File: src/rtl/mmu_pkg.sv
// Shared constants for the MMU family: function-code bit, supervisor region map,
// translation FSM states and the faulting page-table entry value.
package mmu_pkg;

   localparam int FC_SUPER_BIT = 2;

   // Last vpn of each supervisor region; regions are contiguous from 0x000.
   localparam logic [11:0] RAM_LAST   = 12'h3FF;
   localparam logic [11:0] ROM_LAST   = 12'h7FF;
   localparam logic [11:0] IO_LAST    = 12'h8FF;
   localparam logic [11:0] BOARD_LAST = 12'h97F;
   localparam logic [11:0] PTAB_LAST  = 12'h9FF;
   localparam logic [11:0] MAP1_LAST  = 12'hAFF;
   localparam logic [11:0] MAP2_LAST  = 12'hBFF;

   localparam logic [5:0] RAM_BASE   = 6'h20;
   localparam logic [5:0] ROM_BASE   = 6'h10;
   localparam logic [7:0] IO_BASE    = 8'h03;
   localparam logic [8:0] BOARD_BASE = 9'h002;
   localparam logic [8:0] PTAB_BASE  = 9'h004;
   localparam logic [3:0] GFX_BASE   = 4'h3;

   localparam logic [15:0] PTE_FAULT = 16'h0000;

   typedef enum logic [1:0] {
      ST_IDLE,
      ST_FETCH,
      ST_RESP
   } state_t;

endpackage

File: src/rtl/mmu_super_decode.sv
// Combinational supervisor page decode: fixed regions plus two windows whose
// high PPN bits come from the super_map registers. Shared with the legacy MMU.
module mmu_super_decode
   import mmu_pkg::*;
(
   input  logic [11:0] vpn,
   input  logic [7:0]  super_map_1,
   input  logic [7:0]  super_map_2,
   output logic [15:0] ppn
);

   always_comb begin
      ppn = {GFX_BASE, vpn};
      if (vpn <= RAM_LAST)
         ppn = {RAM_BASE, vpn[9:0]};
      else if (vpn <= ROM_LAST)
         ppn = {ROM_BASE, vpn[9:0]};
      else if (vpn <= IO_LAST)
         ppn = {IO_BASE, vpn[7:0]};
      else if (vpn <= BOARD_LAST)
         ppn = {BOARD_BASE, vpn[6:0]};
      else if (vpn <= PTAB_LAST)
         ppn = {PTAB_BASE, vpn[6:0]};
      else if (vpn <= MAP1_LAST)
         ppn = {super_map_1, vpn[7:0]};
      else if (vpn <= MAP2_LAST)
         ppn = {super_map_2, vpn[7:0]};
   end

endmodule

File: src/rtl/mmu_tlb.sv
// Clocked MMU: supervisor decode plus a task-tagged round-robin TLB filled from
// page-table RAM. Define MMU_TLB_STATS_EN to add saturating hit/miss counters.
module mmu_tlb
   import mmu_pkg::*;
#(
   parameter int TASK_BITS   = 4,
   parameter int TLB_ENTRIES = 4,
   parameter int VPN_BITS    = 12,
   parameter int PPN_BITS    = 16
) (
   input  logic                          clk,
   input  logic                          rst_n,
   input  logic                          req_valid,
   output logic                          req_ready,
   input  logic [VPN_BITS-1:0]           req_vpn,
   input  logic [2:0]                    req_fc,
   input  logic [TASK_BITS-1:0]          task_id,
   input  logic [7:0]                    super_map_1,
   input  logic [7:0]                    super_map_2,
   input  logic                          tlb_flush,
   output logic                          resp_valid,
   output logic [PPN_BITS-1:0]           resp_ppn,
   output logic                          resp_fault,
   output logic                          pt_rd,
   output logic [TASK_BITS+VPN_BITS-1:0] pt_addr,
   input  logic [PPN_BITS-1:0]           pt_data,
   input  logic                          pt_ack
`ifdef MMU_TLB_STATS_EN
   ,
   output logic [15:0]                   stat_hits,
   output logic [15:0]                   stat_misses
`endif
);

   localparam int TAG_W = TASK_BITS + VPN_BITS;
   localparam int PTR_W = $clog2(TLB_ENTRIES);

   state_t                state_q, state_d;
   logic [TAG_W-1:0]      tag_q  [TLB_ENTRIES];
   logic [PPN_BITS-1:0]   data_q [TLB_ENTRIES];
   logic [TLB_ENTRIES-1:0] valid_q;
   logic [PTR_W-1:0]      rep_ptr_q;
   logic [PPN_BITS-1:0]   fill_data_q;
   logic                  flush_pend_q;
   logic [TAG_W-1:0]      req_tag;
   logic                  accept, is_super, hit, fill;
   logic [PPN_BITS-1:0]   hit_ppn, super_ppn;

   assign req_tag  = {task_id, req_vpn};
   assign accept   = req_valid && req_ready;
   assign is_super = req_fc[FC_SUPER_BIT];
   // A flush seen anywhere during the fetch (or on the ack edge) cancels the fill.
   assign fill     = (state_q == ST_FETCH) && pt_ack && (pt_data != PTE_FAULT)
                     && !flush_pend_q && !tlb_flush;

   always_comb begin
      hit     = 1'b0;
      hit_ppn = '0;
      for (int i = 0; i < TLB_ENTRIES; i++) begin
         if (valid_q[i] && (tag_q[i] == req_tag)) begin
            hit     = 1'b1;
            hit_ppn = data_q[i];
         end
      end
   end

   mmu_super_decode u_super_decode (
      .vpn         (req_vpn),
      .super_map_1 (super_map_1),
      .super_map_2 (super_map_2),
      .ppn         (super_ppn)
   );

   always_ff @(posedge clk or negedge rst_n) begin
      if (!rst_n) state_q <= ST_IDLE;
      else        state_q <= state_d;
   end

   always_comb begin
      state_d   = state_q;
      req_ready = 1'b0;
      unique case (state_q)
         ST_IDLE: begin
            req_ready = 1'b1;
            if (req_valid && !is_super && !hit) state_d = ST_FETCH;
         end
         ST_FETCH: if (pt_ack) state_d = ST_RESP;
         ST_RESP:  state_d = ST_IDLE;
         default:  state_d = ST_IDLE;
      endcase
   end

   always_ff @(posedge clk or negedge rst_n) begin
      if (!rst_n) begin
         resp_valid   <= 1'b0;
         resp_ppn     <= '0;
         resp_fault   <= 1'b0;
         pt_rd        <= 1'b0;
         pt_addr      <= '0;
         flush_pend_q <= 1'b0;
         valid_q      <= '0;
         rep_ptr_q    <= '0;
      end else begin
         resp_valid <= 1'b0;
         unique case (state_q)
            ST_IDLE: begin
               if (accept) begin
                  if (is_super) begin
                     resp_valid <= 1'b1;
                     resp_ppn   <= super_ppn;
                     resp_fault <= 1'b0;
                  end else if (hit) begin
                     resp_valid <= 1'b1;
                     resp_ppn   <= hit_ppn;
                     resp_fault <= 1'b0;
                  end else begin
                     pt_rd        <= 1'b1;
                     pt_addr      <= req_tag;
                     flush_pend_q <= 1'b0;
                  end
               end
            end
            ST_FETCH: begin
               if (tlb_flush) flush_pend_q <= 1'b1;
               if (pt_ack)    pt_rd        <= 1'b0;
            end
            ST_RESP: begin
               resp_valid <= 1'b1;
               resp_ppn   <= fill_data_q;
               resp_fault <= (fill_data_q == PTE_FAULT);
            end
            default: ;
         endcase
         if (tlb_flush) begin
            valid_q <= '0;
         end else if (fill) begin
            valid_q[rep_ptr_q] <= 1'b1;
            rep_ptr_q          <= rep_ptr_q + 1'b1;
         end
      end
   end

   // Entry payload and fetched data carry no reset; valid bits gate their use.
   always_ff @(posedge clk) begin
      if ((state_q == ST_FETCH) && pt_ack) fill_data_q <= pt_data;
      if (fill) begin
         tag_q[rep_ptr_q]  <= pt_addr;
         data_q[rep_ptr_q] <= pt_data;
      end
   end

`ifdef MMU_TLB_STATS_EN
   always_ff @(posedge clk or negedge rst_n) begin
      if (!rst_n) begin
         stat_hits   <= '0;
         stat_misses <= '0;
      end else if (accept && !is_super) begin
         if (hit) begin
            if (stat_hits != 16'hFFFF) stat_hits <= stat_hits + 16'd1;
         end else begin
            if (stat_misses != 16'hFFFF) stat_misses <= stat_misses + 16'd1;
         end
      end
   end
`endif

endmodule

File: config.mk
export PLATFORM = ihp-sg13g2
export DESIGN_NAME = mmu_tlb
export DESIGN_NICKNAME = d
export VERILOG_FILES = /design/src/rtl/mmu_pkg.sv /design/src/rtl/mmu_super_decode.sv /design/src/rtl/mmu_tlb.sv
export SDC_FILE = /design/constraint.sdc
export NUM_CORES = 1
export LEC_CHECK = 0
export BUFFER_PORTS_ARGS = -buffer_cell sg13g2_buf_4
export CAP_MARGIN = 10
export CORE_MARGIN = 20
export CORE_UTILIZATION = 55
export CTS_CLUSTER_SIZE = 8
export DETAILED_ROUTE_END_ITERATION = 6
export PLACE_DENSITY = 0.77
export SLEW_MARGIN = 40
export SYNTH_ARGS = -nofsm -noshare
export SYNTH_HDL_FRONTEND = slang
export SYNTH_SLANG_ARGS = --single-unit
File: constraint.sdc
create_clock -name clk -period 3 [get_ports clk]
set_clock_uncertainty 0.1 [all_clocks]
set_input_delay 0.15 -clock clk [delete_from_list [all_inputs] [get_ports clk]]
set_output_delay 0.15 -clock clk [all_outputs]
set_load 0.02 [all_outputs]
File: ihp-sg13g2_excerpts/config.mk
# From ihp-sg13g2/config.mk (excerpt)
# A value set with ?= is a default, which the design's own settings replace.
export DONT_USE_CELLS += \
sg13g2_lgcp_1 \
sg13g2_sighold \
sg13g2_slgcp_1 \
sg13g2_dfrbp_2
export MIN_ROUTING_LAYER    ?= Metal2
export MAX_ROUTING_LAYER    ?= Metal5
File: ihp-sg13g2_excerpts/tech.lef
# From ihp-sg13g2/lef/sg13g2_tech.lef (excerpt)
LAYER Metal1
  TYPE ROUTING ;
  DIRECTION HORIZONTAL ;
  PITCH 0.42 ;
  WIDTH 0.16 ;
END Metal1
LAYER Metal2
  TYPE ROUTING ;
  DIRECTION VERTICAL ;
  PITCH 0.48 ;
  WIDTH 0.20 ;
END Metal2
LAYER Metal3
  TYPE ROUTING ;
  DIRECTION HORIZONTAL ;
  PITCH 0.42 ;
  WIDTH 0.20 ;
END Metal3
LAYER Metal4
  TYPE ROUTING ;
  DIRECTION VERTICAL ;
  PITCH 0.48 ;
  WIDTH 0.20 ;
END Metal4
LAYER Metal5
  TYPE ROUTING ;
  DIRECTION HORIZONTAL ;
  PITCH 0.42 ;
  WIDTH 0.20 ;
END Metal5
# From ihp-sg13g2/lef/sg13g2_stdcell.lef (excerpt)
SITE CoreSite
  CLASS CORE ;
  SIZE 0.48 BY 3.78 ;
END CoreSite
File: ihp-sg13g2_excerpts/setRC.tcl
# From ihp-sg13g2/setRC.tcl (excerpt)
# kohm/um and pF/um, for estimates until the routed wires are extracted.
set_layer_rc -layer Metal2 -resistance 2.53519E-03 -capacitance 1.69121E-04
set_layer_rc -layer Metal3 -resistance 1.54329E-03 -capacitance 1.82832E-04
set_layer_rc -layer Metal4 -resistance 6.31424E-04 -capacitance 1.66454E-04
set_layer_rc -layer Metal5 -resistance 6.84051E-04 -capacitance 8.57431E-05
set_wire_rc -signal -resistance 2.07259E-03 -capacitance 1.73072E-04
set_wire_rc -clock -resistance 2.48603E-03 -capacitance 1.44812E-04
File: ihp-sg13g2_excerpts/cells.lib
/* Excerpt of the cell library that the flow read, with its values unchanged. It holds, for a
   selection of cell families, the type with the most total area after synthesis of run 1. It also
   covers part of the worst setup path after layout of run 1. Delay tables are given for some arcs
   of that path. Further tables are examples, with their first few index points only. Other cells,
   attributes and tables are omitted. */
/* ihp-sg13g2/lib/sg13g2_stdcell_typ_1p20V_25C.lib */
library (sg13g2_stdcell_typ_1p20V_25C) {
  delay_model : table_lookup;
  capacitive_load_unit (1,pf);
  leakage_power_unit : "1pW";
  time_unit : "1ns";
  voltage_unit : "1V";
  nom_temperature : 25;
  nom_voltage : 1.2;
  operating_conditions (sg13g2_stdcell_typ_1p20V_25C) {
    process : 1;
    temperature : 25;
    voltage : 1.2;
  }
  power_lut_template (POWER_7x7ds1) {
    variable_1 : input_transition_time;
    variable_2 : total_output_net_capacitance;
  }
  lu_table_template (TIMING_DELAY_7x7ds1) {
    variable_1 : input_net_transition;
    variable_2 : total_output_net_capacitance;
  }
  power_lut_template (passive_POWER_7x1ds1) {
    variable_1 : input_transition_time;
  }
  cell (sg13g2_buf_2) {
    area : 9.072;
    pin (X) {
      direction : "output";
      function : "A";
      timing () {
        related_pin : "A";
        timing_sense : positive_unate;
        timing_type : combinational;
        cell_fall (TIMING_DELAY_7x7ds1) {
          index_1 ("0.0186, 0.0966, 0.174, 0.3294, 0.6408, 1.263, 2.5074");
          index_2 ("0.001, 0.0468, 0.078, 0.1296, 0.216, 0.36, 0.6");
          values ( \
            "0.0610477, 0.122568, 0.157706, 0.215185, 0.311077, 0.470558, 0.736255", \
            "0.0973287, 0.160149, 0.195372, 0.252816, 0.348678, 0.508213, 0.773823", \
            "0.121182, 0.185907, 0.221283, 0.278717, 0.374545, 0.533945, 0.799671", \
            "0.154834, 0.224317, 0.259635, 0.317004, 0.4127, 0.572011, 0.837483", \
            "0.200369, 0.278554, 0.314848, 0.371552, 0.466412, 0.625818, 0.890958", \
            "0.25536, 0.348347, 0.386094, 0.442896, 0.537948, 0.696205, 0.961124", \
            "0.323575, 0.436744, 0.478766, 0.539276, 0.635419, 0.794093, 1.05872" \
          );
        }
      }
    }
    pin (A) {
      direction : "input";
      capacitance : 0.00261926;
    }
  }
  cell (sg13g2_dfrbpq_1) {
    area : 48.9888;
    cell_leakage_power : 510.516;
    pin (Q) {
      direction : "output";
      function : "IQ";
    }
    pin (CLK) {
      direction : "input";
      capacitance : 0.00276968;
      internal_power () {
        rise_power (passive_POWER_7x1ds1) {
          index_1 ("0.0186, 0.0966");
          values ( \
            "0.0110468, 0.0106605" \
          );
        }
      }
    }
    pin (D) {
      direction : "input";
      capacitance : 0.00141962;
    }
    pin (RESET_B) {
      direction : "input";
      capacitance : 0.00508666;
    }
    ff (IQ,IQN) {
      clear : "RESET_B'";
      clocked_on : "CLK";
      next_state : "D";
    }
  }
  cell (sg13g2_mux2_1) {
    area : 18.144;
    cell_leakage_power : 246.339;
    pin (X) {
      direction : "output";
      function : "(!S*A0)+(S*A1)";
      internal_power () {
        related_pin : "S";
        rise_power (POWER_7x7ds1) {
          index_1 ("0.0186, 0.0966");
          index_2 ("0.001, 0.0234, 0.039");
          values ( \
            "0.00907677, 0.00945737, 0.00948487", \
            "0.00898543, 0.00934673, 0.00940513" \
          );
        }
      }
    }
    pin (A0) {
      direction : "input";
      capacitance : 0.00278055;
    }
    pin (A1) {
      direction : "input";
      capacitance : 0.00288461;
    }
    pin (S) {
      direction : "input";
      capacitance : 0.00505031;
    }
  }
  cell (sg13g2_nand4_1) {
    area : 10.8864;
    pin (Y) {
      direction : "output";
      function : "!(A*B*C*D)";
      timing () {
        related_pin : "C";
        timing_sense : negative_unate;
        timing_type : combinational;
        cell_fall (TIMING_DELAY_7x7ds1) {
          index_1 ("0.0186, 0.0966, 0.174, 0.3294, 0.6408, 1.263, 2.5074");
          index_2 ("0.001, 0.0234, 0.039, 0.0648, 0.108, 0.18, 0.3");
          values ( \
            "0.0791897, 0.257114, 0.379621, 0.581898, 0.920276, 1.48483, 2.42468", \
            "0.10484, 0.287102, 0.410026, 0.612881, 0.951772, 1.51633, 2.45636", \
            "0.122763, 0.31317, 0.436788, 0.639716, 0.978718, 1.5433, 2.48382", \
            "0.149237, 0.359991, 0.487556, 0.692292, 1.03187, 1.59691, 2.53813", \
            "0.184844, 0.43981, 0.57861, 0.793643, 1.13878, 1.70466, 2.64554", \
            "0.231357, 0.56474, 0.728882, 0.968928, 1.3381, 1.91894, 2.86522", \
            "0.305536, 0.750595, 0.96008, 1.24848, 1.67121, 2.30329, 3.28792" \
          );
        }
      }
    }
    pin (A) {
      direction : "input";
      capacitance : 0.00287103;
    }
    pin (B) {
      direction : "input";
      capacitance : 0.00301034;
    }
    pin (C) {
      direction : "input";
      capacitance : 0.00302907;
    }
    pin (D) {
      direction : "input";
      capacitance : 0.00299934;
    }
  }
  cell (sg13g2_xnor2_1) {
    area : 14.5152;
    cell_leakage_power : 194.767;
    pin (Y) {
      direction : "output";
      function : "!(A^B)";
      timing () {
        related_pin : "A";
        timing_sense : non_unate;
        timing_type : combinational;
        cell_rise (TIMING_DELAY_7x7ds1) {
          index_1 ("0.0186, 0.0966, 0.174, 0.3294, 0.6408, 1.263, 2.5074");
          index_2 ("0.001, 0.0234, 0.039, 0.0648, 0.108, 0.18, 0.3");
          values ( \
            "0.0543961, 0.186415, 0.276347, 0.425112, 0.673708, 1.0878, 1.77715", \
            "0.0819378, 0.218583, 0.308879, 0.457737, 0.706543, 1.12047, 1.81123", \
            "0.0990472, 0.246367, 0.337443, 0.486359, 0.735361, 1.15033, 1.8393", \
            "0.12188, 0.295512, 0.392438, 0.544284, 0.793939, 1.20834, 1.89846", \
            "0.150674, 0.374493, 0.486539, 0.652652, 0.911142, 1.32857, 2.01918", \
            "0.186094, 0.487448, 0.627663, 0.825129, 1.11529, 1.55645, 2.25615", \
            "0.232454, 0.638056, 0.827124, 1.08221, 1.43543, 1.94333, 2.70026" \
          );
        }
      }
    }
    pin (A) {
      direction : "input";
      capacitance : 0.00562179;
    }
    pin (B) {
      direction : "input";
      capacitance : 0.00508831;
    }
  }
}
Use of the excerpt's cells after synthesis of run 1
instances and area
  library cell      number  area (sq um)
  dfrbpq_1          188     9209.9
  mux2_1            168     3048.2
  xnor2_1           59      856.4
  nand4_1           24      261.3
  buf_2             19      172.4
  other types (29)  316     3361.6
  total             774     16909.8

Worst setup path after layout of run 1, arc by arc
Extracted parasitics: loads include the wires, and delays are computed at the effective capacitance, not at the whole load.

launch
  kind = input -> register
  arrival at the input port = 0.1500 ns

arcs
  library cell   arc       transitions   wire delay to the input (ns)  input slew (ns)  load (pF)  arc delay (ns)
  dlygate4sd3_1  A -> X    rise -> rise  0.0000                        0.0001           0.0073     0.3573
  buf_4          A -> X    rise -> rise  0.0001                        0.0496           0.0327     0.1133
  xnor2_1        A -> Y    rise -> rise  0.0004                        0.0485           0.0199     0.1778
  nand4_1        C -> Y    rise -> fall  0.0003                        0.1898           0.0146     0.2425
  nor4_2         B -> Y    fall -> rise  0.0003                        0.1991           0.0279     0.3180
  nand2_2        B -> Y    rise -> fall  0.0007                        0.2877           0.0338     0.1945
  nand3b_1       C -> Y    fall -> rise  0.0005                        0.1471           0.0087     0.1043
  nand3b_1       A_N -> Y  rise -> rise  0.0001                        0.0766           0.0179     0.1289
  nor3_2         C -> Y    rise -> fall  0.0002                        0.0949           0.0094     0.0571
  buf_2          A -> X    fall -> fall  0.0001                        0.0617           0.0675     0.1656
  buf_1          A -> X    fall -> fall  0.0018                        0.1120           0.0589     0.2241
  mux2_1         S -> X    fall -> rise  0.0016                        0.1866           0.0022     0.1758

at the end point
  arrival time = 2.4155 ns
  data required time = 3.1566 ns
  slack = 0.7411 ns

==> metrics.md, run 1 <==
| Metric | Value |
|---|---|
| Status | complete, but fails checks |
| Failing checks | fanout limit |
| Period utilisation layout | 75.30% |
| Setup TNS | 0 ps |
| Slew headroom | 88.50% |
| First-pass DRT Iterations | 5 |
| Drt initial violations | 295 |
| Register area share after synthesis | 54.46% |
| Input/output buffers | 89 |
| CTS tree | done |
| Post-Synthesis Cells | 774 |
| Num rows | 45 |
| Area of the mapped netlist | 0.01691 sq mm |
| Routed Antenna Nets | 0 |
| Io pins | 92 |
| Hold Path Class | input port to register |
| Critical Path Sink Type | register |
| Register area | 0.009210 sq mm |
| Core ar. | 0.02972 sq mm |
| FF-to-FF setup slack | 790 ps |
| H-Tree Depth | 5 |
| Mapped Avg Cell Area | 21.85 sq um |
| Startpoint class of the critical path | input port |
| Final #Nets | 1,142 |
| Max-fanout violation count | 1 |
| Critical path cell sequence | dlygate4sd3_1, buf_4, xnor2_1, nand4_1, nor4_2, nand2_2, nand3b_1, nand3b_1, nor3_2, buf_2, buf_1, mux2_1 |
| Synth Register Bits | 188 |
| Number of distinct library cells after synthesis | 34 |
| Ys Warns | 1 |
| Largest net degree at the start of global routing | 17 |
| Area of the multi-input gates | 0.006693 sq mm |
| Post-CTS Setup Inserts | 0 |
| Vias per cell | 6.047 |
| CTS clk-pin slew, worst paths | 30 ps |
| Sequential fraction of design power | 57.8% |
| # Taps | 0 |
| Initial Utilization | 56.90% |
| Root Buffer | buf_8 |
| CTS buffer count | 49 |
| Actual slew at the worst max-slew pin | 288.4 ps |
| Max-cap violations | 0 |
| RSZ-0062 raised after global routing | false |
| Req. time, crit path | 3160 ps |
| Clk buf depth | 3 |
| Clk pwr share | 28.1% |
| Final wirelength | 34,440 microns |
| Switch Pwr | 1.650 mW |
| Worst path max stage delay | 360 ps |
| CTS Sinks | 188 |
| Area grow syn2layout | 23.25% |
| CTS Hold Bufs | 35 |
| Fill cell count | 1,288 |
| First-pass GRT wire length | 52,270 microns |
| WL/cell | 31.66 microns |
| Antenna diodes | 0 |
| DP Wirelength | 26,010 microns |
| Die Y | 215.3 microns |
| Pins Over Slew Limit | 0 |
| PwrDens | 402.2 mW/mm^2 |
| Sw Share | 19.68% |
| Final Hold Viols | 0 |
| Top_reg_cell synth | dfrbpq_1 |
| Crit path DAT | 2420 ps |
| Congestion Overflow GR | 0 |
| Post-CTS Resized | 0 |
| Die area | 0.04637 sq mm |
| Final setup violation count | 0 |
| Setup CP Type | input port to register |
| DRC | 0 |
| Final min period | 2259 ps |
| Leakage power | 718.7 nW |
| Most frequent CP cell | nand3b_1 |
| Insertion delay to the later sink of the worst-skew pair | 370 ps |
| Worst IR Drop VDD | 4.895 mV |
| Share of layout cells above drive strength 1 | 13.42% |
| Pint | 6.733 mW |
| Comb pwr share | 14.1% |
| Placer Congestion | 0.5245 |
| Initial antenna violation count | 0 |
| Vias in the first global route | 7,131 |
| Vias post-DR | 6,579 |
| CP max FO | 8 |
| Fmax | 442.7 MHz |
| Die Width | 215.3 microns |
| Final Power | 8.383 mW |
| Crit path max-delay cell type | dlygate4sd3_1 |
| Total track usage | 10.16% |
==> critical path, delay by kind of cell <==
| family | cells | cell delay (ps) |
|---|---|---|
| and+or+nand+nor | 6 | 1040 |
| buffers and inverters | 4 | 860 |
| xor gates and xnor gates | 1 | 180 |
| muxes | 1 | 180 |
==> layer usage <==
metal	track usage [%]	routed length (microns)	up-vias
Metal1	-	-	3398
Metal5	0	45	-
Metal4	0.3464	1093	5
Metal2	24.41	17410	3011
Metal3	16.70	15890	165
==> logic make-up (layout without fill, tap and decap cells) <==
kind of cell / count (synthesis) / count (layout) / synth area share (%)
simple gates: 156 / 156 / 8.799
compound gates: 113 / 113 / 6.918
other cells: 1 / 144 / 0.04292
flops: 188 / 188 / 54.46
mux: 168 / 168 / 18.03
xor+xnor: 68 / 68 / 5.837
buf+inv: 80 / 251 / 5.912
==> cell usage after synthesis (12+ instances only) <==
library cell	instances	area (sq um)
and2_1	19	172.4
o21ai_1	47	426.4
a21oi_1	30	272.2
buf_2	19	172.4
nand4_1	24	261.3
nand3_1	29	263.1
mux2_1	168	3048
dfrbpq_1	188	9210
inv_1	20	108.9
xnor2_1	59	856.4
a22oi_1	12	130.2
buf_8	12	283.0
nand2_1	30	217.7
buf_1	14	101.6
nor3_1	12	108.9
a221oi_1	20	290.3
==> power by group through the flow <==
stage	registers, mW	clock network, mW	logic (mW)
2_1_floorplan	4.80	0	0.735
3_3_place_gp	4.85	0	1.12
3_5_place_dp	4.87	0	1.14
4_1_cts	4.85	2.37	1.19
5_1_grt	4.91	2.47	1.29
6_report	4.84	2.35	1.19
==> per-stage QoR <==
| step | worst slack [ps] | utilization (%) | hold WS [ps] | instances | cell area, sq um |
|---|---|---|---|---|---|
| final | 741.1 | 70.13 | 45.94 | 1088 | 20840 |
| after global routing | 593.7 | 70.13 | 25.18 | 1088 | 20840 |
| after CTS | 774.3 | 70.13 | 19.45 | 1088 | 20840 |
| after detailed placement | 768.7 | 63.07 | 194.1 | 1000 | 18740 |
| after global placement | 827.6 | 63.07 | 186.3 | 1000 | 18740 |
| after floorplan | 1420 | - | 147.0 | 917 | 17950 |
==> cell type report <==
type,instances,share of cell area [%]
tie,144,5.014
inverter,21,0.5572
multi-input combinational,505,32.11
timing repair buffer,177,10.80
sequential,188,44.19
clock inverter,4,0.1045
clock buffer,49,7.217
==> state kept, by name (all words and copies together) (netlist names) <==
signal        cells
data_q           64
tag_q            64
fill_data_q      16
pt_addr          16
resp_ppn         16
valid_q           4
rep_ptr_q         2
state_q           2
flush_pend_q      1
pt_rd             1
resp_fault        1
resp_valid        1
==> cells in the final DEF, fill, tap and decap left out, types with 3 or more instances in the layout <==
cell type / instances
buf_8: 33
or4_1: 3
a21oi_1: 30
nand2_1: 30
dfrbpq_1: 188
o21ai_1: 47
nor2_1: 10
a22oi_1: 12
dlygate4sd3_1: 35
xnor2_1: 59
inv_1: 24
a221oi_1: 20
nor4_1: 9
buf_4: 89
and2_1: 19
nand4_1: 24
nor3_1: 12
tiehi: 144
mux2_1: 168
buf_16: 16
a21o_1: 4
nor4_2: 3
nand2b_1: 4
xor2_1: 9
nand3_1: 29
or2_1: 4
buf_1: 51
==> worst paths after layout <==
kind / startpoint / to / cells past startpoint
max: task_id[2] / pt_addr[3]$_DFFE_PN0P_ / 12
min: super_map_2[5] / resp_ppn[13]$_DFFE_PN0P_ / 4
max reg2reg: tag_q[1][14]$_DFFE_PP_ / pt_addr[3]$_DFFE_PN0P_ / 10
min reg2reg: valid_q[2]$_DFFE_PN0P_ / valid_q[2]$_DFFE_PN0P_ / 2
max in group asynchronous: rst_n / resp_ppn[15]$_DFFE_PN0P_ / 4
min in group asynchronous: rst_n / valid_q[0]$_DFFE_PN0P_ / 2
(Power assumes the default switching activity.)
==> run 2, diff against run 1 <==
==> constraint.sdc (replaced) <==
create_clock -name clk -period 2.3 [get_ports clk]
set_clock_uncertainty 0.1 [all_clocks]
set_input_delay 0.115 -clock clk [delete_from_list [all_inputs] [get_ports clk]]
set_output_delay 0.115 -clock clk [all_outputs]
set_load 0.02 [all_outputs]
==> metrics.md, run 2 (same netlist as run 1, synthesis figures left out) <==
| Metric | Value |
|---|---|
| CTS tree | done |
| Fin util | 70.37% |
| CTS Hold Bufs | 36 |
| WL/cell | 31.36 microns |
| Max-fanout violation count | 1 |
| Fmax | 468.5 MHz |
| Final #Nets | 1,148 |
| Drt initial violations | 304 |
| Critical Path Sink Type | register |
| Core ar. | 0.02972 sq mm |
| Reg2reg end | pt_addr[6]$_DFFE_PN0P_ |
| Failing checks | fanout limit |
| Largest net degree at the start of global routing | 17 |
| Commonest non-fill, non-tap cells in the layout | 188 x dfrbpq_1, 168 x mux2_1, 144 x tiehi |
| CTS Sinks | 188 |
| CTS buffer count | 49 |
| Req. time, crit path | 2450 ps |
| # Taps | 0 |
| Hold Crit Depth | 4 |
| Setup CP Type | input port to register |
| Final Hold Viols | 0 |
| Slew headroom | 78.90% |
| Antenna diodes | 0 |
| Final setup violation count | 0 |
| Fin area | 0.02091 sq mm |
| Io pins | 92 |
| DP Wirelength | 26,250 microns |
| First-pass DRT Iterations | 4 |
| Vias post-DR | 6,638 |
| Pins Over Slew Limit | 0 |
| Final wirelength | 34,300 microns |
| Final min period | 2134 ps |
| Die Y | 215.3 microns |
| PwrDens | 523.6 mW/mm^2 |
| Critical R2R Launch | tag_q[1][8]$_DFFE_PP_ |
| FF-to-FF setup slack | 200 ps |
| H-Tree Depth | 5 |
| Hold WS | 49.48 ps |
| Reg2Reg Depth | 9 |
| Crit path DAT | 2290 ps |
| Placer Congestion | 0.5175 |
| CP endpoint | pt_addr[6]$_DFFE_PN0P_ |
| Post-CTS Resized | 0 |
| Max-cap violations | 0 |
| Actual slew at the worst max-slew pin | 529.0 ps |
| Initial antenna violation count | 0 |
| Register area | 0.009210 sq mm |
| Commonest non-fill, non-tap cell in the layout | dfrbpq_1 |
| Hold Path Class | input port to register |
| Total track usage | 10.03% |
| Num rows | 45 |
| Startpoint class of the critical path | input port |
| DRC | 0 |
| Final Power | 10.95 mW |
| Post-placement cell area | 0.01877 sq mm |
| Insertion delay to the later sink of the worst-skew pair | 370 ps |
| Routed Antenna Nets | 0 |
| Die Width | 215.3 microns |
| Root Buffer | buf_8 |
| Period utilisation layout | 92.80% |
| Area of the multi-input gates | 0.006693 sq mm |
| Top Registers | data_q x64, tag_q x64 |
| Status | complete, but fails checks |
| Post-CTS Setup Inserts | 0 |
| Crit. Startpoint | req_vpn[8] |
| Vias per cell | 6.068 |
| CP max FO | 8 |
| Vias in the first global route | 7,113 |
| Setup TNS | 0 ps |
| Congestion Overflow GR | 0 |
| First-pass GRT wire length | 51,830 microns |
| Die area | 0.04637 sq mm |
| Share of layout cells above drive strength 1 | 13.44% |
| Area grow syn2layout | 23.68% |
| Leakage power | 717.1 nW |
| Initial Utilization | 56.90% |
| Clk buf depth | 3 |
| Worst IR Drop VDD | 7.438 mV |
| RSZ-0062 raised after global routing | false |
| Input/output buffers | 89 |
| Fill cell count | 1,268 |
| CTS clk-pin slew, worst paths | 30 ps |
[run 2: routing by layer]
| metal | GRT usage [%] | part of all wire, % | up-vias | wire length, microns |
|---|---|---|---|---|
| Metal1 | - | - | 3410 | - |
| Metal2 | 24.34 | 51 | 3081 | 17510 |
| Metal3 | 16.46 | 46 | 143 | 15900 |
| Metal4 | 0.1443 | 2.6 | 4 | 886 |
| Metal5 | 0 | 0.038 | - | 13 |
[run 2: where the power goes]
group	switching (mW)	internal (mW)
Clock	1.01	2.07
Sequential	0.482	5.83
Combinational	0.669	0.882
Total	2.17	8.78
[run 2: area by class of cell]
| type | count | area share, % |
|---|---|---|
| tie cells | 144 | 4.997 |
| inverters | 21 | 0.5552 |
| flip-flops and latches | 188 | 44.04 |
| clock buffers | 49 | 7.192 |
| multi-input cells | 505 | 32.00 |
| clock inverters | 4 | 0.1041 |
| repair buffers | 183 | 11.11 |
[run 2: how the worst min path moves through the flow]
stage / from / end / slack, ps
2_1_floorplan: rst_n / flush_pend_q$_DFFE_PN0P_ / 110
3_3_place_gp: tlb_flush / valid_q[0]$_DFFE_PN0P_ / 180
3_5_place_dp: tlb_flush / valid_q[3]$_DFFE_PN0P_ / 180
4_1_cts: req_vpn[8] / pt_addr[8]$_DFFE_PN0P_ / 2
5_1_grt: req_fc[2] / resp_ppn[9]$_DFFE_PN0P_ / 50
6_report: req_fc[2] / resp_ppn[9]$_DFFE_PN0P_ / 50
[run 2: stage by stage]
stage / std cells / worst slack (ps)
2_1_floorplan: 917 / 754.8
3_3_place_gp: 1003 / 244.3
3_5_place_dp: 1003 / 198.9
4_1_cts: 1092 / 204.4
5_1_grt: 1094 / 71.97
6_report: 1094 / 165.5
[run 2: critical path, stage by stage]
cell	delay [ps]
dlygate4sd3_1	350
buf_4	120
xor2_1	200
or4_1	150
nor4_2	60
nand2_2	80
nand3b_1	130
nand3b_1	200
nor3_2	360
buf_1	310
mux2_1	210
==> run 3, diff against run 2 <==
--- a/config.mk
+++ b/config.mk
@@ -5,12 +5,13 @@
 export SDC_FILE = /design/constraint.sdc
 export NUM_CORES = 1
 export LEC_CHECK = 0
-export BUFFER_PORTS_ARGS = -buffer_cell sg13g2_buf_4
+export BUFFER_PORTS_ARGS = -buffer_cell sg13g2_buf_2
 export CAP_MARGIN = 10
 export CORE_MARGIN = 20
 export CORE_UTILIZATION = 55
 export CTS_CLUSTER_SIZE = 8
 export DETAILED_ROUTE_END_ITERATION = 6
+export HOLD_SLACK_MARGIN = 0.08
 export PLACE_DENSITY = 0.77
 export SLEW_MARGIN = 40
 export SYNTH_ARGS = -nofsm -noshare
==> metrics.md, run 3 (same netlist as run 1, synthesis figures left out) <==
| Metric | Value |
|---|---|
| Commonest non-fill, non-tap cell in the layout | dfrbpq_1 |
| Worst IR Drop VDD | 5.648 mV |
| Die Y | 215.3 microns |
| Startpoint class of the critical path | input port |
| Placer Congestion | 0.5219 |
| Crit path max-delay cell type | dlygate4sd3_1 |
| Clk buf depth | 3 |
| Metal2 Wirelength | 17,460 microns |
| Fmax | 463.5 MHz |
| Drt initial violations | 339 |
| Sw Share | 20.08% |
| Failing checks | fanout limit |
| PwrDens | 529.4 mW/mm^2 |
| Final wirelength | 35,040 microns |
| Insertion delay to the later sink of the worst-skew pair | 380 ps |
| DP Wirelength | 26,270 microns |
| Metal4 wire length | 1105 microns |
| WL/cell | 31.68 microns |
| Routed Antenna Nets | 0 |
| Hold WS | 131.8 ps |
| Commonest non-fill, non-tap cells in the layout | 188 x dfrbpq_1, 168 x mux2_1, 144 x tiehi |
| Antenna diodes | 0 |
| Initial antenna violation count | 0 |
| Critical Path Sink Type | register |
| Crit path DAT | 2300 ps |
| Sequential fraction of design power | 57.9% |
| Metal3 wire len | 16,470 microns |
| CTS Sinks | 188 |
| Comb pwr share | 13.7% |
| Final min period | 2157 ps |
| CTS tree | done |
| Largest net degree at the start of global routing | 17 |
| Kind of cell adding the most delay to the critical path | buffers and inverters |
| Vias in the first global route | 7,116 |
| Setup CP Type | input port to register |
| Switch Pwr | 2.189 mW |
| Fin util | 69.27% |
| Max-fanout violation count | 1 |
| Input/output buffers | 89 |
| Hold Path Class | input port to register |
| Slew headroom | 87.79% |
| Final #Nets | 1,160 |
| # Taps | 0 |
| Die area | 0.04637 sq mm |
| Setup TNS | 0 ps |
| Vias per cell | 6.050 |
| Status | complete, but fails checks |
| Top Registers | data_q x64, tag_q x64 |
| Critical path cell sequence | dlygate4sd3_1, buf_2, buf_1, xor2_1, or4_1, nor3_1, nand2_1, nand4_1, nand2_1, buf_1, a221oi_1, dlygate4sd3_1, a221oi_1 |
| DRC | 0 |
| Final setup violation count | 0 |
| Initial Utilization | 56.90% |
| Die Width | 215.3 microns |
| First-pass GRT wire length | 52,140 microns |
| Num rows | 45 |
| Final Power | 10.90 mW |
| Root Buffer | buf_8 |
| Actual slew at the worst max-slew pin | 306.1 ps |
| RSZ-0062 raised after global routing | false |
| Congestion Overflow GR | 0 |
| Vias post-DR | 6,691 |
| Worst path max stage delay | 400 ps |
| Core ar. | 0.02972 sq mm |
| Share of layout cells above drive strength 1 | 13.47% |
| Post-placement cell area | 0.01828 sq mm |
| CP max FO | 7 |
| Pins Over Slew Limit | 0 |
| Highest Signal Layer | Metal5 |
| Io pins | 92 |
| Period utilisation layout | 93.80% |
| First-pass DRT Iterations | 6 |
| CTS clk-pin slew, worst paths | 30 ps |
| Final Hold Viols | 0 |
| Pint | 8.709 mW |
| Fin area | 0.02059 sq mm |
| Max-cap violations | 0 |
| Clk pwr share | 28.4% |
| Leakage power | 723.8 nW |
| Req. time, crit path | 2440 ps |
| H-Tree Depth | 5 |
| Area grow syn2layout | 21.74% |
| Crit path buf inv count | 5 |
| CTS buffer count | 49 |
| Total track usage | 10.17% |
[run 3: changes by cell type in the layout (fill, tap and decap cells not counted)]
cell	previous run	this run
buf_2	3	92
buf_4	89	2
dlygate4sd3_1	38	44
buf_1	53	57
[run 3: repair_timing]
item                       CTS  global route
setup endpoints to repair    0            13
hold endpoints to repair   121             0
gates resized for setup      0             0
setup buffers                0             7
hold buffers                44             0
[run 3: power groups by stage]
stage               clock network [mW]  logic, mW  registers [mW]
floorplan                            0      0.959            6.26
global placement                     0       1.37            6.33
detailed placement                   0       1.42            6.35
CTS                               3.10       1.48            6.32
global route                      3.25       1.61            6.39
finish                            3.09       1.49            6.31
[run 3: layout make-up]
class	instances	area, sq um
Fill cell	1323	9134
Inverter	21	116.1
Clock buffer	49	1504
Multi-Input combinational cell	505	6693
Clock inverter	4	21.77
Timing Repair Buffer	195	1996
Tie cell	144	1045
Sequential cell	188	9210
[run 3: path summary, 6_finish.rpt]
path | end | start | slack [ps] | cells after the start
worst max-delay path | resp_ppn[13]$_DFFE_PN0P_ | req_vpn[0] | 140 | 13
worst min-delay path | resp_ppn[11]$_DFFE_PN0P_ | super_map_2[3] | 130 | 6
worst max register to register | data_q[0][4]$_DFFE_PP_ | state_q[1]$_DFFE_PN0P_ | 220 | 9
worst min register to register | resp_fault$_DFFE_PN0P_ | resp_fault$_DFFE_PN0P_ | 200 | 2
max in group asynchronous | resp_ppn[2]$_DFFE_PN0P_ | rst_n | 1210 | 4
min in group asynchronous | pt_addr[4]$_DFFE_PN0P_ | rst_n | 230 | 2
[run 3: per-stage QoR]
step | std cells | setup slack [ps]
detailed placement | 1002 | 92.87
finish | 1106 | 142.5
global route | 1106 | 6.858
global placement | 1002 | 154.9
floorplan | 917 | 754.8
CTS | 1099 | 126.4
[run 3: layer usage]
| layer | up-vias | track usage, % |
|---|---|---|
| Metal1 | 3427 | - |
| Metal2 | 3090 | 24.09 |
| Metal3 | 172 | 17.09 |
| Metal4 | 2 | 0.2598 |
| Metal5 | - | 0 |
[run 3: worst reg2reg max path, stage by stage, from the launching register on]
cell and delay (ps):
dfrbpq_1 260, inv_2 130, nand3_1 270, nor3_1 140, nand2_1 120, nor2_1 100, nand2b_1 210, buf_1 190
buf_1 240, mux2_1 190
